## config.mk

```make
export PLATFORM = ihp-sg13g2
export DESIGN_NAME = sum_window_stats
export DESIGN_NICKNAME = d
export VERILOG_FILES = /design/src/rtl/sum_stats_pkg.sv /design/src/rtl/minmax_tracker.sv /design/src/rtl/sum_window_stats.sv
export SDC_FILE = /design/constraint.sdc
export NUM_CORES = 1
export LEC_CHECK = 0
export BUFFER_PORTS_ARGS = -buffer_cell sg13g2_buf_2
export CORE_ASPECT_RATIO = 2
export CORE_MARGIN = 22
export CORE_UTILIZATION = 25
export CTS_CLUSTER_SIZE = 8
export DETAILED_ROUTE_END_ITERATION = 10
export GPL_TIMING_DRIVEN = 0
export PLACE_DENSITY = 0.48
export SETUP_SLACK_MARGIN = 0.5
export SYNTH_ARGS = -nofsm -noshare
export SYNTH_HDL_FRONTEND = slang
export SYNTH_HIERARCHICAL = 1
export SYNTH_SLANG_ARGS = --single-unit
```

## constraint.sdc

```tcl
create_clock -name clk -period 4.4 [get_ports clk]
set_input_delay 0.44 -clock clk [delete_from_list [all_inputs] [get_ports clk]]
set_output_delay 0.44 -clock clk [all_outputs]
set_load 0.05 [all_outputs]
```

## src/rtl/sum_stats_pkg.sv

```systemverilog
`default_nettype none
// ============================================================================
//  Module      : sum_stats_pkg
//  Description : Shared constants and the output-register state encoding
//                for the windowed sum statistics block.
//  Revision    : 1.0  initial release
// ============================================================================
package sum_stats_pkg;

    // Default width of the incoming running-sum samples
    localparam int unsigned IN_W_DEFAULT = 11;

    // Width of the window sequence number (wraps 255 -> 0)
    localparam int unsigned SEQ_W = 8;

    // Output register occupancy
    typedef enum logic [0:0] {
        ST_EMPTY = 1'b0,
        ST_FULL  = 1'b1
    } out_state_e;

endpackage : sum_stats_pkg
`default_nettype wire

```

## src/rtl/minmax_tracker.sv

```systemverilog
`default_nettype none
// ============================================================================
//  Module      : minmax_tracker
//  Description : Tracks unsigned minimum and maximum of a sample stream.
//                i_load restarts tracking from the current sample,
//                i_update folds the current sample into the running values.
//                o_*_nxt expose the values including the current sample so
//                the caller can capture them on the same edge.
//  Revision    : 1.0  initial release
// ============================================================================
module minmax_tracker #(
    parameter int unsigned WIDTH = 11
) (
    input  logic             clk,
    input  logic             reset,
    input  logic             i_load,
    input  logic             i_update,
    input  logic [WIDTH-1:0] i_data,
    output logic [WIDTH-1:0] o_min,
    output logic [WIDTH-1:0] o_max,
    output logic [WIDTH-1:0] o_min_nxt,
    output logic [WIDTH-1:0] o_max_nxt
);

    logic [WIDTH-1:0] min_d, min_q;
    logic [WIDTH-1:0] max_d, max_q;

    // Next min/max: load overrides update so a new window never sees stale values
    always_comb begin
        min_d = min_q;
        max_d = max_q;
        if (i_load) begin
            min_d = i_data;
            max_d = i_data;
        end else if (i_update) begin
            if (i_data < min_q) min_d = i_data;
            if (i_data > max_q) max_d = i_data;
        end
    end

    // Min/max state registers
    always_ff @(posedge clk) begin
        if (reset) begin
            min_q <= '0;
            max_q <= '0;
        end else begin
            min_q <= min_d;
            max_q <= max_d;
        end
    end

    assign o_min     = min_q;
    assign o_max     = max_q;
    assign o_min_nxt = min_d;
    assign o_max_nxt = max_d;

endmodule : minmax_tracker
`default_nettype wire

```

## src/rtl/sum_window_stats.sv

```systemverilog
`default_nettype none
// ============================================================================
//  Module      : sum_window_stats
//  Description : Groups an unsigned sample stream into windows of
//                2^LOG2_WIN accepted samples and emits average, min, max
//                and sequence number per window through a one-deep
//                valid/ready result register with sticky overrun flag.
//  Revision    : 1.0  initial release
// ============================================================================
module sum_window_stats
    import sum_stats_pkg::*;
#(
    parameter int unsigned IN_W     = IN_W_DEFAULT,
    parameter int unsigned LOG2_WIN = 3
) (
    input  logic             clk,
    input  logic             reset,
    input  logic             in_valid,
    input  logic [IN_W-1:0]  in_data,
    output logic             out_valid,
    input  logic             out_ready,
    output logic [IN_W-1:0]  out_avg,
    output logic [IN_W-1:0]  out_min,
    output logic [IN_W-1:0]  out_max,
    output logic [SEQ_W-1:0] out_seq,
    output logic             overrun
);

    // Accumulator is wide enough to hold a full window of max-valued samples
    localparam int unsigned c_ACC_W = IN_W + LOG2_WIN;

    logic [c_ACC_W-1:0]  acc_d, acc_q;
    logic [LOG2_WIN-1:0] cnt_d, cnt_q;
    logic [SEQ_W-1:0]    win_d, win_q;
    out_state_e          state_d, state_q;
    logic [IN_W-1:0]     avg_d, avg_q;
    logic [IN_W-1:0]     rmin_d, rmin_q;
    logic [IN_W-1:0]     rmax_d, rmax_q;
    logic [SEQ_W-1:0]    seq_d, seq_q;
    logic                overrun_d, overrun_q;

    logic                w_first;
    logic                w_complete;
    logic [c_ACC_W-1:0]  w_acc_sum;
    logic [IN_W-1:0]     w_min_cur, w_max_cur;
    logic [IN_W-1:0]     w_min_nxt, w_max_nxt;

    assign w_first    = (cnt_q == '0);
    assign w_complete = in_valid && (cnt_q == {LOG2_WIN{1'b1}});
    // First sample of a window starts from zero rather than the old total
    assign w_acc_sum  = (w_first ? '0 : acc_q) + c_ACC_W'(in_data);

    minmax_tracker #(
        .WIDTH (IN_W)
    ) u_minmax (
        .clk       (clk),
        .reset     (reset),
        .i_load    (in_valid && w_first),
        .i_update  (in_valid && !w_first),
        .i_data    (in_data),
        .o_min     (w_min_cur),
        .o_max     (w_max_cur),
        .o_min_nxt (w_min_nxt),
        .o_max_nxt (w_max_nxt)
    );

    // Window accumulation: sum, sample count and window index
    always_comb begin
        acc_d = acc_q;
        cnt_d = cnt_q;
        win_d = win_q;
        if (in_valid) begin
            acc_d = w_acc_sum;
            cnt_d = cnt_q + 1'b1;
        end
        if (w_complete) begin
            win_d = win_q + 1'b1;
        end
    end

    // Result register and occupancy FSM; a completion always loads new fields
    always_comb begin
        state_d   = state_q;
        overrun_d = overrun_q;
        avg_d     = avg_q;
        rmin_d    = rmin_q;
        rmax_d    = rmax_q;
        seq_d     = seq_q;
        case (state_q)
            ST_EMPTY: begin
                if (w_complete) state_d = ST_FULL;
            end
            ST_FULL: begin
                if (w_complete) begin
                    state_d = ST_FULL;
                    // Overwriting a result the sink never took
                    if (!out_ready) overrun_d = 1'b1;
                end else if (out_ready) begin
                    state_d = ST_EMPTY;
                end
            end
            default: state_d = ST_EMPTY;
        endcase
        if (w_complete) begin
            avg_d  = w_acc_sum[c_ACC_W-1 -: IN_W];
            rmin_d = w_min_nxt;
            rmax_d = w_max_nxt;
            seq_d  = win_q;
        end
    end

    // All state registers
    always_ff @(posedge clk) begin
        if (reset) begin
            acc_q     <= '0;
            cnt_q     <= '0;
            win_q     <= '0;
            state_q   <= ST_EMPTY;
            avg_q     <= '0;
            rmin_q    <= '0;
            rmax_q    <= '0;
            seq_q     <= '0;
            overrun_q <= 1'b0;
        end else begin
            acc_q     <= acc_d;
            cnt_q     <= cnt_d;
            win_q     <= win_d;
            state_q   <= state_d;
            avg_q     <= avg_d;
            rmin_q    <= rmin_d;
            rmax_q    <= rmax_d;
            seq_q     <= seq_d;
            overrun_q <= overrun_d;
        end
    end

    assign out_valid = (state_q == ST_FULL);
    assign out_avg   = avg_q;
    assign out_min   = rmin_q;
    assign out_max   = rmax_q;
    assign out_seq   = seq_q;
    assign overrun   = overrun_q;

    // Running min/max registers are only observed through the result path
    logic w_unused;
    assign w_unused = ^{w_min_cur, w_max_cur};

endmodule : sum_window_stats
`default_nettype wire

```

==> metrics.txt, run 1 <==
status=finished with violations; failing checks=max-fanout violations; Antenna Cells=0; Clock Path Buffers=2; Rel. slew slack=about four fifths; DP Area=11810 sq um; Syn Std Cell Area=just over 10000 sq um; register area share after synthesis=between 40% and 50%; NetSw=around 0.47 mW; Post-CTS Resized=0; Synth top cells by count=dfrbpq_1 (90), nand2_1 (88), a21oi_1 (66), nor2_1 (66), o21ai_1 (45); crit-path max FO=8; CP endpoint kind=flip-flop; Final Hold Fails=0; Worst-Margin Slew=0.4827 ns; Int Pwr=roughly 1.9 mW; Initial Util=between 20% and 30%; Max Slew Vio Count=0; layout overhead on the synthesized area=21.85%; Sink Count=90; f_max=331.7 MHz; final instance area=between 10000 and 15000 sq um; via count=5129; DR WL/cell=roughly 30 um; Rows=75; IO Pins=58; Leak Pwr=1801 nW; maxcap violations=0; final net count=891; post-route ant nets=0; Clk pwr share=36.1%; Min-Delay Path Class=flip-flop to flip-flop; TNS Setup=0 ns; Tcrit/Tclk final=68.52%; share of layout cells above drive strength 1=a little over an eighth; startpoint types=flip-flop; CTS tree=built; largest area contributor in the netlist=dfrbpq_1; CTS Root Cell=buf_16; setup bufs post-CTS=0; first-pass GRT wire length=between 30000 and 40000 um; Synth Register Bits=90; Final Skew=roughly 0.0060 ns; Syn Inst Count=670; Pwr per Cell Area=~180 nW/um^2; multi-input logic area=approximately 5100 sq um; top_reg_cell synth=dfrbpq_1; Port Buffers=56; drt via density=5.828; Logic pwr share=approximately 14%; largest net degree at the start of global routing=17; n_taps=0; register area=about 4400 sq um; critical path arrival=3.11 ns; min-delay src=out_avg[2]$_SDFFE_PP0P_; Layout fillers=approximately 2800; count leader, synth=dfrbpq_1; Seq pwr share=between 50% and 60%; Synth Warn #=4; total chip power=2.328 mW; vias in the first global route=4930; initial DRC count=277; syn avg cell area=15.45 sq um; Clk pin slew, worst setup/hold paths=0.03 ns; Pre-antenna DRT Iters=4; Core Util, Final=just over 30%; routability congestion estimate=0.4798; Die X=~190 um; htree depth=4; die area=a little over 60000 sq um; setup violators final=0; Peak VDD IR=just over 0.007 V; antenna violations before repair=0; CTS Hold Buffers Added=0; DP HPWL=21560 um; reg2reg start=cnt_q[0]$_SDFFE_PP0P_; top post-synthesis cells by area=dfrbpq_1 (43%), mux2_1 (7.7%), nand2_1 (6.2%); Core Area=40690 sq um; Total Routing Usage GR=under 10%; Total Wirelength=26370 um; crit path from=cnt_q[0]$_SDFFE_PP0P_; switching part of the total=20.09%; critical path required time=around 4.5 ns; DRC=0; pins over their fanout limit=1; Clock Latency Late Sink=between 0.2 and 0.25 ns; CTS buffer count=17; RSZ-0062 raised after global routing=no; Die H=331.8 um; CP Class=flip-flop to flip-flop; remaining global-route overflow=0; Unique masters post-synth=39; post-route minimum period=3.015 ns; post-synth top area share=42.58%
## stage by stage
| step | setup WS (ns) | instances | hold slack [ns] |
|---|---|---|---|
| floorplan | 2.598 | 758 | 0.2732 |
| global placement | 2.152 | 814 | 0.2817 |
| detailed placement | 1.371 | 857 | 0.2839 |
| CTS | 1.322 | 880 | 0.2924 |
| global route | 1.095 | 880 | 0.3010 |
| finish | 1.385 | 880 | 0.2864 |
## cells by family after synthesis
logic type / synth area share [%]
flops: 42.58
mux: 7.710
simple gates: 23.53
other cells: 0.1402
xor+xnor: 4.626
buf+inv: 8.025
compound gates: 13.38
## layer usage
layer | vias to the layer above | track usage [%] | wire length, um
Metal1 | 2672 | - | -
Metal2 | 2341 | 17.81 | 16800
Metal3 | 116 | 6.516 | 8597
Metal4 | 0 | 0.1489 | 973
Metal5 | - | 0 | 0
## layout by cell type, fill, tap and decap left out, types with 36 or more instances in the layout
cell type and count:
dfrbpq_1 90, tiehi 90, nand2_1 88, nor2_1 66, a21oi_1 66, buf_2 65
buf_1 60, o21ai_1 45, mux2_1 44, nor2b_1 36
## worst max-delay path, stage by stage (launching register included)
cell,delay [ns]
dfrbpq_1,0.21
nor3_1,0.41
buf_8,0.18
buf_1,0.22
buf_8,0.14
buf_1,0.22
nor2_1,0.20
inv_1,0.06
a221oi_1,0.04
o21ai_1,0.09
nor4_1,0.09
a221oi_1,0.18
buf_2,0.17
buf_1,0.29
mux2_1,0.26
nand2_1,0.05
a21oi_1,0.05
## registers in the layout (all words and copies together) (netlist names), 3 cells and up
name and cells:
u_minmax/o_max 11, win_q 8, out_avg 11, out_min 11, u_minmax/o_min 11, out_max 11
out_seq 8, cnt_q 3, acc_q 14
## power groups by stage
stage | clock (mW) | sequential, mW | combinational (mW)
3_3_place_gp | 0 | 1.17 | 0.306
5_1_grt | 0.890 | 1.17 | 0.352
3_5_place_dp | 0 | 1.17 | 0.321
2_1_floorplan | 0 | 1.17 | 0.230
4_1_cts | 0.859 | 1.17 | 0.322
6_report | 0.840 | 1.17 | 0.323
## final timing paths
check,depth (start not counted),end,slack [ns]
max reg2reg,16,out_min[5]$_SDFFE_PP0P_,1.39
max,16,out_min[5]$_SDFFE_PP0P_,1.39
min,2,out_avg[2]$_SDFFE_PP0P_,0.29
min reg2reg,2,out_avg[2]$_SDFFE_PP0P_,0.29
## area by class of cell
class / instances / area share (%)
clock buffers: 17 / 6.112
tie cells: 90 / 5.177
multi-input cells: 505 / 40.42
clock inverters: 6 / 0.2588
plain buffers: 47 / 5.464
flip-flops and latches: 90 / 34.94
inverters: 26 / 1.122
repair buffers: 99 / 6.500
Power figures use the tool's default switching activity.
==> run 2, diff against run 1 <==
- PLACE_DENSITY: 0.48 -> 0.5
- clock period: 4.4 -> 2.45 ns (I/O delays scaled with it)
==> run 2 against run 1 <==
Hold slack worse by 0.033 ns. Clock power rose by 79%. Non-clock buffer count is 23 higher. Highest routed layer is now Metal5. The run still ends with max-fanout violations unresolved. Final cell count rose by 2.6%. Die area did not move. Register-to-register slack got worse by 0.79 ns. Largest cell class unchanged. Combinational power increased by 98%. Critical path depth shrank 2. Sequential share of layout area fell by 0.99 points. Critical endpoint is now out_max[8]$_SDFFE_PP0P_.
==> metrics.txt, run 2 (synthesis results as in run 1) <==
n_taps=0 (unchanged); hold path depth=3 (+1); critical path required time=2.55 ns (-1.94 ns); via count=5179 (+0.97%); CP endpoint kind=flip-flop; routability congestion estimate=0.4827 (+0.60%); DR WL/cell=29.34 um (-2.1%); wire length on Metal4=1394 um (+43%); Die X=187.9 um (unchanged); CP Class=flip-flop to flip-flop; Setup WS pre-CTS=-0.5677 ns (-1.939 ns); Min-Delay Path Class=input pin to flip-flop; max reg flops=14 (unchanged); Initial Util=25.45% (unchanged); Port Buffers=56 (unchanged); CTS buffer count=17 (unchanged); pins over their fanout limit=1 (unchanged); Total Routing Usage GR=5.840% (+0.062 points); Top Layer Used=Metal5; RSZ-0062 raised after global routing=no; Max Slew Vio Count=0 (unchanged); htree depth=4 (unchanged); crit-path max FO=8 (unchanged); Worst-Margin Slew=0.3288 ns (-0.1538 ns); CTS Hold Buffers Added=0 (unchanged); status=finished with violations; reg2reg setup slack=0.60 ns (-0.79 ns); DP HPWL=21440 um (-0.55%); commonest non-fill, non-tap cell in the layout=tiehi; routed wl Metal3=8354 um (-2.8%); final net count=914 (+2.6%); failing checks=max-fanout violations; critical path arrival=1.95 ns (-1.16 ns); Pwr per Cell Area=325.5 nW/um^2 (+76%); layout overhead on the synthesized area=25.51%; setup ws final=0.5999 ns (-0.7851 ns); min-delay src=out_ready; Rows=75 (unchanged); remaining global-route overflow=0 (unchanged); f_max=540.5 MHz (+63%); vias in the first global route=4963 (+0.67%); hold endpoint=out_valid$_SDFF_PP0_; reg2reg end=out_max[8]$_SDFFE_PP0P_; die area=62350 sq um (unchanged); hold slack=0.2538 ns (-0.03268 ns); post-route ant nets=0 (unchanged); Rel. slew slack=86.89% (+6.1 points); startpoint types=flip-flop; TNS Setup=0 ns (unchanged); Top reg by flops=acc_q; commonest cells after routing, fill and taps aside=tiehi (90), dfrbpq_1 (88), nand2_1 (87); Pre-antenna DRT Iters=4 (unchanged); Core Util, Final=31.94% (+0.93 points); initial DRC count=326 (+18%); Tcrit/Tclk final=75.51% (+7.0 points); IO Pins=58 (unchanged); Final Hold Fails=0 (unchanged); DRT Metal2 WL=16710 um (-0.57%); Total Wirelength=26490 um (+0.47%); share of layout cells above drive strength 1=15.84% (+2.5 points); post-route minimum period=1.850 ns (-1.165 ns); Clock Latency Late Sink=0.23 ns (about the same); drt via density=5.735 (-1.6%); Die H=331.8 um (unchanged); Antenna Cells=0 (unchanged); antenna violations before repair=0 (unchanged); CTS tree=built; Leak Pwr=1782 nW (-1.0%); Final Skew=0.02020 ns (+0.01421 ns); Sink Count=90 (unchanged); Peak VDD IR=0.006013 V (-17%); first-pass GRT wire length=38800 um (+0.92%); Core Area=40690 sq um (unchanged); maxcap violations=0 (unchanged); CTS Root Cell=buf_16; worst reg2reg path depth=14 (-2); Clk pin slew, worst setup/hold paths=0.03 ns (about the same); DRC=0 (unchanged); reg2reg start=cnt_q[0]$_SDFFE_PP0P_; setup violators final=0 (unchanged); largest net degree at the start of global routing=17 (unchanged); Clock Path Buffers=2 (unchanged)
run 2: critical path: stages, from the launching register on:
cell and delay [ns]:
dfrbpq_2 0.20, or3_1 0.17, buf_8 0.09, buf_2 0.09, buf_8 0.09, nor2_2 0.15
nor4_2 0.06, and2_1 0.09, a221oi_1 0.15, buf_2 0.13, buf_8 0.08, buf_8 0.08
mux2_2 0.21, nand2_1 0.06, a21oi_1 0.06
run 2: worst max-delay path by stage:
stage                               start                           end  slack [ns]
global route        cnt_q[1]$_SDFFE_PP0P_       out_min[4]$_SDFFE_PP0P_        0.51
floorplan           cnt_q[0]$_SDFFE_PP0P_       out_max[1]$_SDFFE_PP0P_        0.70
global placement    cnt_q[0]$_SDFFE_PP0P_       out_max[8]$_SDFFE_PP0P_        0.16
CTS                 cnt_q[1]$_SDFFE_PP0P_  u_minmax/o_max[8]$_SDFF_PP0_        0.50
finish              cnt_q[0]$_SDFFE_PP0P_       out_max[8]$_SDFFE_PP0P_        0.60
detailed placement  cnt_q[0]$_SDFFE_PP0P_       out_min[5]$_SDFFE_PP0P_       -0.57
run 2: layout make-up:
type                       instances  area (sq um)
buffer                            47         691.3
clock buffer                      17         771.1
clock inverter                     6         32.66
fill                            2777         27690
inverter                          26         141.5
multi-input combinational        505          5166
sequential                        90          4413
tie                               90         653.2
timing repair buffer             122          1129
run 2: repair_timing:
item,CTS,global route
pin swaps,7,9
gates resized for setup,28,10
setup endpoints to repair,44,33
setup buffers,15,8
run 2: through the flow:
step	area (sq um)	total power [mW]	instances
final	13000	4.231	903
after global routing	13000	4.385	903
after CTS	12860	4.240	895
after detailed placement	11810	2.686	857
after global placement	11500	2.659	814
after floorplan	10990	2.514	758
run 2: power breakdown:
group / switching [mW] / internal (mW)
sequential: 0.0315 / 2.06
combinational: 0.324 / 0.317
clock: 0.486 / 1.01
total: 0.841 / 3.39
run 2: metal layers:
layer   GRT usage [%]  vias to the layer above
Metal1              -                     2719
Metal2          17.98                     2328
Metal3          6.461                      130
Metal4         0.3332                        2
Metal5              0                        -
==> run 3, diff against run 2 <==
- clock period: 2.45 -> 1.6 ns (I/O delays scaled with it)
==> run 3 against run 2 <==
The run ends with max-fanout violations, negative setup slack unresolved. Count of clock-buffer cells in the layout up 9. Fmax increased by 1.4%. Sequential cell count stayed put. Routed wire length increased by 9.0%. Final cell count increased by 8.5%. Final area is 15% higher. Largest power group unchanged.
==> metrics.txt, run 3 (synthesis results as in run 1) <==
status=finished with violations; Worst-Margin Slew=0.3579 ns (+0.02912 ns); commonest cells after routing, fill and taps aside=buf_1 (100), tiehi (90), buf_2 (84), dfrbpq_1 (84); first-pass GRT wire length=41260 um (+6.3%); Pre-antenna DRT Iters=4 (unchanged); Pwr per Cell Area=464.1 nW/um^2 (+43%); slowest cell on the critical path=dfrbpq_2; largest net degree at the start of global routing=17 (unchanged); Total Routing Usage GR=6.203% (+0.36 points); final net count=982 (+7.4%); wire length on Metal4=1728 um (+24%); routed wl Metal3=9072 um (+8.6%); Final Hold Fails=0 (unchanged); DRT Metal2 WL=18080 um (+8.2%); Core Util, Final=36.59% (+4.6 points); commonest non-fill, non-tap cell in the layout=buf_1; Clock Latency Late Sink=0.22 ns (about the same); Initial Util=25.45% (unchanged); WP buf/inv=18 (+12); Die H=331.8 um (unchanged); CTS Hold Buffers Added=0 (unchanged); htree depth=4 (unchanged); Min-Delay Path Class=input pin to flip-flop; Max Slew Vio Count=0 (unchanged); Finished Layout Cells=980 (+8.5%); Clk pin slew, worst setup/hold paths=0.03 ns (about the same); crit-path max FO=3 (-5); Cell Count Post-Placement=858 (+0.12%); Final Skew=0.006412 ns (-0.01379 ns); Clock Path Buffers=2 (unchanged); Rel. slew slack=85.72% (-1.2 points); max reg flops=14 (unchanged); switching part of the total=20.53% (+0.65 points); drt via density=5.796 (+1.1%); Peak VDD IR=0.01897 V (+220%); Top reg by flops=acc_q; f_max=548.2 MHz (+1.4%); startpoint types=flip-flop; failing checks=max-fanout violations, negative setup slack; maxcap violations=0 (unchanged); pins over their fanout limit=1 (unchanged); Worst path max stage delay=0.20 ns (about the same); routability congestion estimate=0.4786 (-0.85%); Antenna Cells=0 (unchanged); Seq pwr share=46.5% (-3.0 points); antenna violations before repair=0 (unchanged); post-route minimum period=1.824 ns (-0.02583 ns); CP Class=flip-flop to flip-flop; critical path required time=1.70 ns (-0.85 ns); Rows=75 (unchanged); NetSw=1.418 mW (+69%); RSZ-0062 raised after global routing=yes; Sink Count=90 (unchanged); Layout fillers=2658 (-4.3%); post-route ant nets=0 (unchanged); Clk pwr share=34.6% (-0.7 points); setup violators final=44 (+44); Die X=187.9 um (unchanged); Port Buffers=56 (unchanged); Logic pwr share=18.9% (+3.8 points); critical path arrival=1.92 ns (-0.03 ns); setup ws final=-0.2242 ns (-0.8242 ns); DR WL/cell=29.47 um (+0.43%); DRC=0 (unchanged); Top cell by count, worst path=buf_1; vias in the first global route=5301 (+6.8%); hold slack=0.1732 ns (-0.08051 ns); CTS Root Cell=buf_16; CTS buffer count=17 (unchanged); share of layout cells above drive strength 1=27.76% (+12 points); CP delay by family, top=buffers and inverters; Tcrit/Tclk final=114.0% (+39 points); layout overhead on the synthesized area=43.77%; via count=5680 (+9.7%); Total Wirelength=28880 um (+9.0%); Cell Chain, Critical Path=nor3_2 -> buf_8 -> buf_16 -> buf_16 -> buf_16 -> nor2_2 -> buf_1 -> buf_1 -> buf_1 -> buf_1 -> buf_1 -> buf_1 -> buf_1 -> buf_1 -> buf_1 -> buf_1 -> buf_1 -> buf_1 -> buf_1 -> buf_1 -> nand4_1 -> nand3_1; remaining global-route overflow=0 (unchanged); CP endpoint kind=flip-flop; IO Pins=58 (unchanged); die area=62350 sq um (unchanged); CTS tree=built; DP HPWL=22080 um (+3.0%); initial DRC count=343 (+5.2%); reg2reg setup slack=-0.22 ns (-0.82 ns); Setup WS pre-CTS=-1.144 ns (-0.5764 ns); Int Pwr=5.489 mW (+62%); n_taps=0 (unchanged); DP Area=11990 sq um (+1.5%); Leak Pwr=1707 nW (-4.2%); final instance area=14890 sq um (+15%); Core Area=40690 sq um (unchanged)
## run 3: final timing paths
| kind | from | to | cells after the start |
|---|---|---|---|
| worst max-delay path | cnt_q[2]$_SDFFE_PP0P_ | acc_q[13]$_SDFFE_PP0P_ | 22 |
| worst min-delay path | out_ready | out_valid$_SDFF_PP0_ | 3 |
| worst min register to register | win_q[4]$_SDFFE_PP0P_ | out_seq[4]$_SDFFE_PP0P_ | 2 |
| worst max register to register | cnt_q[2]$_SDFFE_PP0P_ | acc_q[13]$_SDFFE_PP0P_ | 22 |
## run 3: cell type report
type	count	area, sq um	area share, %
clock buffers	26	836.4	5.619
inverters	26	141.5	0.9506
multi-input cells	505	5518	37.06
clock inverters	6	32.66	0.2194
plain buffers	47	941.7	6.325
repair buffers	190	2344	15.75
tie cells	90	653.2	4.388
flip-flops and latches	90	4420	29.69
## run 3: what timing repair did
action	in CTS	in global routing
endpoints found under the setup margin	82	86
pin swaps	40	59
resized for setup	115	93
cloned	0	0
setup buffers	70	20
## run 3: worst min-delay path: stages
cell and delay, ns:
buf_2 0.05, nand2b_1 0.09, a21oi_2 0.06
## run 3: routing by layer
metal   part of all wire, %  global-route usage, %
Metal4                  6.0                 0.5529
Metal5                    0                      0
Metal3                   31                  6.910
Metal2                   63                  18.83
## run 3: through the flow
step           setup TNS, ns  power, mW
4_1_cts               -3.751      6.852
6_report              -5.384      6.909
5_1_grt               -10.10      7.133
2_1_floorplan              0      3.886
3_5_place_dp          -39.92      4.159
3_3_place_gp          -8.612      4.111
## run 3: power by group through the flow
stage,registers [mW],logic (mW),clock network [mW]
finish,3.21,1.31,2.39
global route,3.22,1.39,2.52
CTS,3.21,1.21,2.44
detailed placement,3.23,0.925,0
global placement,3.23,0.878,0
floorplan,3.22,0.667,0
